===== config.mk =====
export PLATFORM = ihp-sg13g2
export DESIGN_NAME = scanline_packer
export DESIGN_NICKNAME = d
export VERILOG_FILES = /design/src/rtl/scanline_pkg.sv /design/src/rtl/scanline_fifo.sv /design/src/rtl/scanline_packer.sv
export SDC_FILE = /design/constraint.sdc
export NUM_CORES = 2
export LEC_CHECK = 0
export BUFFER_PORTS_ARGS = -buffer_cell sg13g2_buf_2
export CAP_MARGIN = 20
export CORE_MARGIN = 18
export CORE_UTILIZATION = 28
export DETAILED_ROUTE_END_ITERATION = 10
export HOLD_SLACK_MARGIN = 0.12
export PLACE_DENSITY_LB_ADDON = 0.15
export SLEW_MARGIN = 40
export SYNTH_ARGS = -nofsm -noshare
export SYNTH_HDL_FRONTEND = slang
export SYNTH_SLANG_ARGS = --single-unit

===== constraint.sdc =====
create_clock -name clk -period 16.7 [get_ports clk]
set_clock_uncertainty 0.2 [all_clocks]
set_input_delay 3.34 -clock clk [delete_from_list [all_inputs] [get_ports clk]]
set_output_delay 3.34 -clock clk [all_outputs]
set_load 0.05 [all_outputs]

===== src/rtl/scanline_pkg.sv =====
// Shared scanline geometry for the packer and the downstream UART streamer.
package scanline_pkg;

  localparam int SCANLINE_WIDTH = 160;
  localparam int SCANLINE_BYTES = SCANLINE_WIDTH / 8;

endpackage


===== src/rtl/scanline_fifo.sv =====
// Scanline FIFO: DEPTH entries of WIDTH bits, wrap-bit pointers.
// A push while full is only taken when a pop happens in the same cycle;
// a pop while empty is ignored.
module scanline_fifo #(
  parameter int DEPTH = 4,
  parameter int WIDTH = 160
) (
  input  logic             clk,
  input  logic             reset,
  input  logic             push,
  input  logic             pop,
  input  logic [WIDTH-1:0] din,
  output logic [WIDTH-1:0] dout,
  output logic             empty,
  output logic             full
);

  localparam int AW = $clog2(DEPTH);
  localparam int PW = AW + 1;

  logic [PW-1:0]    wr_ptr_q, wr_ptr_d;
  logic [PW-1:0]    rd_ptr_q, rd_ptr_d;
  logic [WIDTH-1:0] mem_q [DEPTH];
  logic [WIDTH-1:0] mem_d [DEPTH];
  logic             do_push;
  logic             do_pop;

  assign empty   = (wr_ptr_q == rd_ptr_q);
  assign full    = (wr_ptr_q[AW] != rd_ptr_q[AW]) &&
                   (wr_ptr_q[AW-1:0] == rd_ptr_q[AW-1:0]);
  assign do_pop  = pop && !empty;
  assign do_push = push && (!full || pop);
  assign dout    = mem_q[rd_ptr_q[AW-1:0]];

  // Next pointers and storage contents for this cycle's push/pop.
  always_comb begin
    wr_ptr_d = wr_ptr_q + PW'(do_push);
    rd_ptr_d = rd_ptr_q + PW'(do_pop);
    mem_d    = mem_q;
    if (do_push) begin
      mem_d[wr_ptr_q[AW-1:0]] = din;
    end
  end

  // Pointer and storage registers; reset empties the FIFO.
  always_ff @(posedge clk or posedge reset) begin
    if (reset) begin
      wr_ptr_q <= '0;
      rd_ptr_q <= '0;
      for (int i = 0; i < DEPTH; i++) begin
        mem_q[i] <= '0;
      end
    end else begin
      wr_ptr_q <= wr_ptr_d;
      rd_ptr_q <= rd_ptr_d;
      mem_q    <= mem_d;
    end
  end

endmodule


===== src/rtl/scanline_packer.sv =====
// Scanline packer: assembles a serial pixel stream into WIDTH-bit scanlines
// and buffers completed lines in a small FIFO for a downstream consumer.
// Optional: define SCANLINE_PACKER_DROP_COUNT_EN to add a saturating
// 16-bit count of dropped lines on output drop_count.
module scanline_packer
  import scanline_pkg::*;
#(
  parameter int DEPTH = 4,
  parameter int WIDTH = SCANLINE_WIDTH
) (
  input  logic             clk,
  input  logic             reset,
  input  logic             line_start,
  input  logic             pixel_valid,
  input  logic             pixel,
  input  logic             fifo_ack,
  output logic             fifo_empty,
  output logic [WIDTH-1:0] scanline,
  output logic             overflow
`ifdef SCANLINE_PACKER_DROP_COUNT_EN
  ,
  output logic [15:0]      drop_count
`endif
);

  localparam int IW = $clog2(WIDTH + 1);
  localparam logic [IW-1:0]    IDX_IDLE = IW'(WIDTH);
  localparam logic [IW-1:0]    IDX_LAST = IW'(WIDTH - 1);
  localparam logic [WIDTH-1:0] ONE      = WIDTH'(1);

  logic [IW-1:0]    idx_q, idx_d;
  logic [WIDTH-1:0] asm_q, asm_d;
  logic             overflow_q, overflow_d;
  logic [IW-1:0]    start_idx;
  logic [WIDTH-1:0] start_asm;
  logic [WIDTH-1:0] bit_mask;
  logic             line_push;
  logic             line_drop;
  logic             fifo_full;

  // Pixel assembly: line_start restarts the line (and may carry pixel 0),
  // excess pixels are ignored, the last pixel completes and pushes the line.
  always_comb begin
    start_idx = line_start ? '0 : idx_q;
    start_asm = line_start ? '0 : asm_q;
    bit_mask  = ONE << start_idx;
    idx_d     = start_idx;
    asm_d     = start_asm;
    line_push = 1'b0;
    if (pixel_valid && (start_idx != IDX_IDLE)) begin
      asm_d = (start_asm & ~bit_mask) | ({WIDTH{pixel}} & bit_mask);
      idx_d = start_idx + IW'(1);
      if (start_idx == IDX_LAST) begin
        line_push = 1'b1;
      end
    end
  end

  assign line_drop = line_push && fifo_full && !fifo_ack;

  // Sticky overflow: set on any dropped line, cleared only by reset.
  always_comb begin
    overflow_d = overflow_q | line_drop;
  end

  // Assembly state registers; reset leaves the packer idle until line_start.
  always_ff @(posedge clk or posedge reset) begin
    if (reset) begin
      idx_q      <= IDX_IDLE;
      asm_q      <= '0;
      overflow_q <= 1'b0;
    end else begin
      idx_q      <= idx_d;
      asm_q      <= asm_d;
      overflow_q <= overflow_d;
    end
  end

  assign overflow = overflow_q;

  scanline_fifo #(
    .DEPTH(DEPTH),
    .WIDTH(WIDTH)
  ) u_fifo (
    .clk   (clk),
    .reset (reset),
    .push  (line_push),
    .pop   (fifo_ack),
    .din   (asm_d),
    .dout  (scanline),
    .empty (fifo_empty),
    .full  (fifo_full)
  );

`ifdef SCANLINE_PACKER_DROP_COUNT_EN
  logic [15:0] drop_count_q, drop_count_d;

  // Saturating count of dropped lines.
  always_comb begin
    drop_count_d = drop_count_q;
    if (line_drop && (drop_count_q != 16'hFFFF)) begin
      drop_count_d = drop_count_q + 16'd1;
    end
  end

  // Drop counter register.
  always_ff @(posedge clk or posedge reset) begin
    if (reset) begin
      drop_count_q <= '0;
    end else begin
      drop_count_q <= drop_count_d;
    end
  end

  assign drop_count = drop_count_q;
`endif

endmodule


==> metrics.md <==
| Metric | Value |
|---|---|
| Outcome | complete, but fails checks |
| Failing checks | fanout limit |
| Library cells used by synthesis | 34 |
| Primary FF master, synth | dfrbpq_1 |
| Share of layout cells above drive strength 1 | 0.0696 |
| Setup TNS | 0 ns |
| Syn Area/Cell | 20.3 sq um |
| Sequential Area | 39900 sq um |
| Post-Layout Cell Count | 4424 |
| CTS root buffer | buf_16 |
| Min cycle time layout | 6.70 ns |
| Final GP Congestion | 0.461 |
| Syn Inst Count | 3458 |
| Largest net degree at the start of global routing | 17 |
| Final Cycle Share | 0.401 |
| # setup viols final | 0 |
| Final HPWL from detailed placement | 110000 microns |
| Max-fanout violation count | 1 |
| Wire length per cell after detailed routing | 35.4 microns |
| Comb pwr share | 0.130 |
| Wire length on Metal4 | 752 microns |
| Clock sinks | 815 |
| Total number of vias | 27300 |
| Worst vdd ir | 0.000772 V |
| Slew Limit Fails | 0 |
| Placed cell areas | 69200 sq um |
| Switching Fraction | 0.166 |
| Tot GR Track Use | 0.0693 |
| Synthesized area | 70300 sq um |
| Yosys reg bits | 815 |
| Top cell type's share of synthesized area | 0.568 |
| Mapped Nets | 3464 |
| Clock buffer depth | 3 |
| Clock group share of total power | 0.345 |
| CTS buffer count | 119 |
| Worst setup SP type | flip-flop |
| # IOs | 168 |
| Global-route wire length before repair | 232000 microns |
| CTS tree | built |
| H-tree depth | 4 |
| Min-delay worst type | flip-flop to flip-flop |
| Detailed-route DRC error count | 0 |
| Final WL | 156000 microns |
| Initial antenna violation count | 2 |
| Ant. Diodes | 0 |
| Placeable Area | 250000 sq um |
| Sequential-to-total area share from yosys stat | 0.568 |
| PortBufs | 167 |
| Dpl cells | 3671 |
| Worst slack, placed | 10.26 ns |
| Top post-synthesis cells by area | dfrbpq_1 (57%), mux4_1 (8.7%), nand2_1 (6.3%), o21ai_1 (6.2%), mux2_1 (4.0%) |
| CTS resizes | 0 |
| P&R area growth vs syn | 21.3% |
| Wire length on Metal2 | 79300 microns |
| Area of the multi-input gates | 23300 sq um |
| Starting Density | 0.281 |
| Vias per inst | 6.18 |
| Seq pwr share | 0.526 |
| RSZ-0062 raised after global routing | no |
| Crit Path Class | flip-flop to primary output |
| P_leak | 10.9 uW |
| Total die area | 288000 sq um |
| GRT overflow | 0 |
| Synthesis Warnings | 1 |
| Iter 0 DRT Violations | 946 |
| Metal3 Wirelength | 76400 microns |
| Post-CTS Hold Buffers | 623 |
| Final #Nets | 4421 |
| # rows | 132 |
| Worst-Margin Slew | 1.27 ns |
| Crit path DAT | 3.16 ns |
| Vias in the first global route | 29900 |
| CP max FO | 8 |
| Insertion delay to the later sink of the worst-skew pair | 0.37 ns |
| Maximum clock rate | 149 MHz |
| Final instance area | 85200 sq um |
| ANT nets after route | 0 |
| TAP cells | 0 |
| CTS clk-pin slew, worst paths | 0.03 ns |
| Power density over the cells | 59.2 nW/um^2 |
| # fillers | 15900 |
| Post-CTS Setup Bufs | 0 |
| Int Pwr | 4200 uW |
| CP Capture Type | primary output |
| Worst EP required | 13.16 ns |
| Net Sw Power | 837 uW |
| TritonRoute pass-1 iters | 4 |
| Die Wd | 537 microns |
| Max-cap violations | 0 |
| Final Hold Fails | 0 |
| Final worst-path setup slack | 10.00 ns |
| Slew margin rel. | 0.492 |
| Total power | 5050 uW |
| Die Y-Extent | 537 microns |
| Synth area leader | dfrbpq_1 |
-- cell usage after synthesis (2+ instances only) --
cell type,number
nor2b_1,19
buf_16,6
nor3_1,19
or4_1,3
buf_1,92
or2_1,4
buf_2,156
xor2_1,5
a21oi_1,161
nand2b_1,152
buf_4,77
nand4_1,6
and3_1,3
nor2_1,201
mux2_1,155
mux4_1,160
buf_8,116
inv_1,163
a22oi_1,8
dfrbpq_1,815
nor4_2,2
nor4_1,7
a21o_1,3
nand2_1,611
o21ai_1,484
nand3_1,8
xnor2_1,12
nand3b_1,4
-- cells by family after synthesis --
group | share of synthesized area
AND/OR/NAND/NOR | 0.116
flip-flops | 0.568
AO/OA/AOI/OAI | 0.0850
buffers and inverters | 0.101
multiplexers | 0.127
XOR/XNOR | 0.00351
-- path summary, 6_finish.rpt --
check                                   startpoint                 to  slack (ns)  cells after the start
worst max register to register  u_fifo.rd_ptr_q[0]  u_fifo.mem_q[220]       13.42                     14
min in group asynchronous                    reset  u_fifo.mem_q[452]        3.00                      2
worst min-delay path             u_fifo.mem_q[388]  u_fifo.mem_q[388]        0.11                      2
worst min register to register   u_fifo.mem_q[388]  u_fifo.mem_q[388]        0.11                      2
max in group asynchronous                    reset   u_fifo.mem_q[68]       10.84                     13
worst max-delay path            u_fifo.rd_ptr_q[1]       scanline[82]       10.00                      8
-- state kept, by name (all words and copies together), names as in the netlist --
register	flops
u_fifo.rd_ptr_q	3
u_fifo.mem_q	640
idx_q	8
overflow	1
asm_q	160
u_fifo.wr_ptr_q	3
-- stage by stage --
step,util,hold slack [ns]
floorplan,-,0.0618
CTS,0.341,0.120
detailed placement,0.277,0.0756
finish,0.341,0.114
global route,0.341,0.127
global placement,0.277,0.0709
-- layout by cell type, fill, tap and decap left out, types with 12 or more instances in the layout --
master,n
a21oi_1,161
buf_1,493
buf_16,129
buf_2,167
dfrbpq_1,815
dlygate4sd3_1,623
inv_1,163
mux2_1,155
mux4_1,160
nand2_1,611
nand2b_1,152
nor2_1,197
nor2b_1,19
nor3_1,17
o21ai_1,484
xnor2_1,12
-- worst max-delay path: stages, from the launching register on --
cell and delay, ns:
dfrbpq_1 0.24, buf_1 0.26, buf_1 0.26, buf_1 0.35, buf_1 0.42, buf_1 0.45, buf_1 0.34, mux4_1 0.31
buf_2 0.14
-- area by class of cell --
class | instances | area share
Clock inverter | 1 | 0.0000639
Timing Repair Buffer | 1283 | 0.179
Sequential cell | 815 | 0.469
Multi-Input combinational cell | 2033 | 0.273
Inverter | 163 | 0.0104
Clock buffer | 129 | 0.0687
-- power by group through the flow --
stage	clock, uW	sequential, uW	combinational [uW]
floorplan	0	2720	554
global placement	0	2670	666
detailed placement	0	2670	662
CTS	1750	2650	665
global route	1820	2650	685
finish	1740	2650	654
-- layer usage --
metal / vias up / share of wire / GRT usage
Metal4: 2 / 0.0048 / 0
Metal2: 13000 / 0.51 / 0.156
Metal1: 14200 / - / -
Metal3: 99 / 0.49 / 0.124
Metal5: - / 0.000089 / 0
No activity file was read; power rests on OpenSTA's default activity.
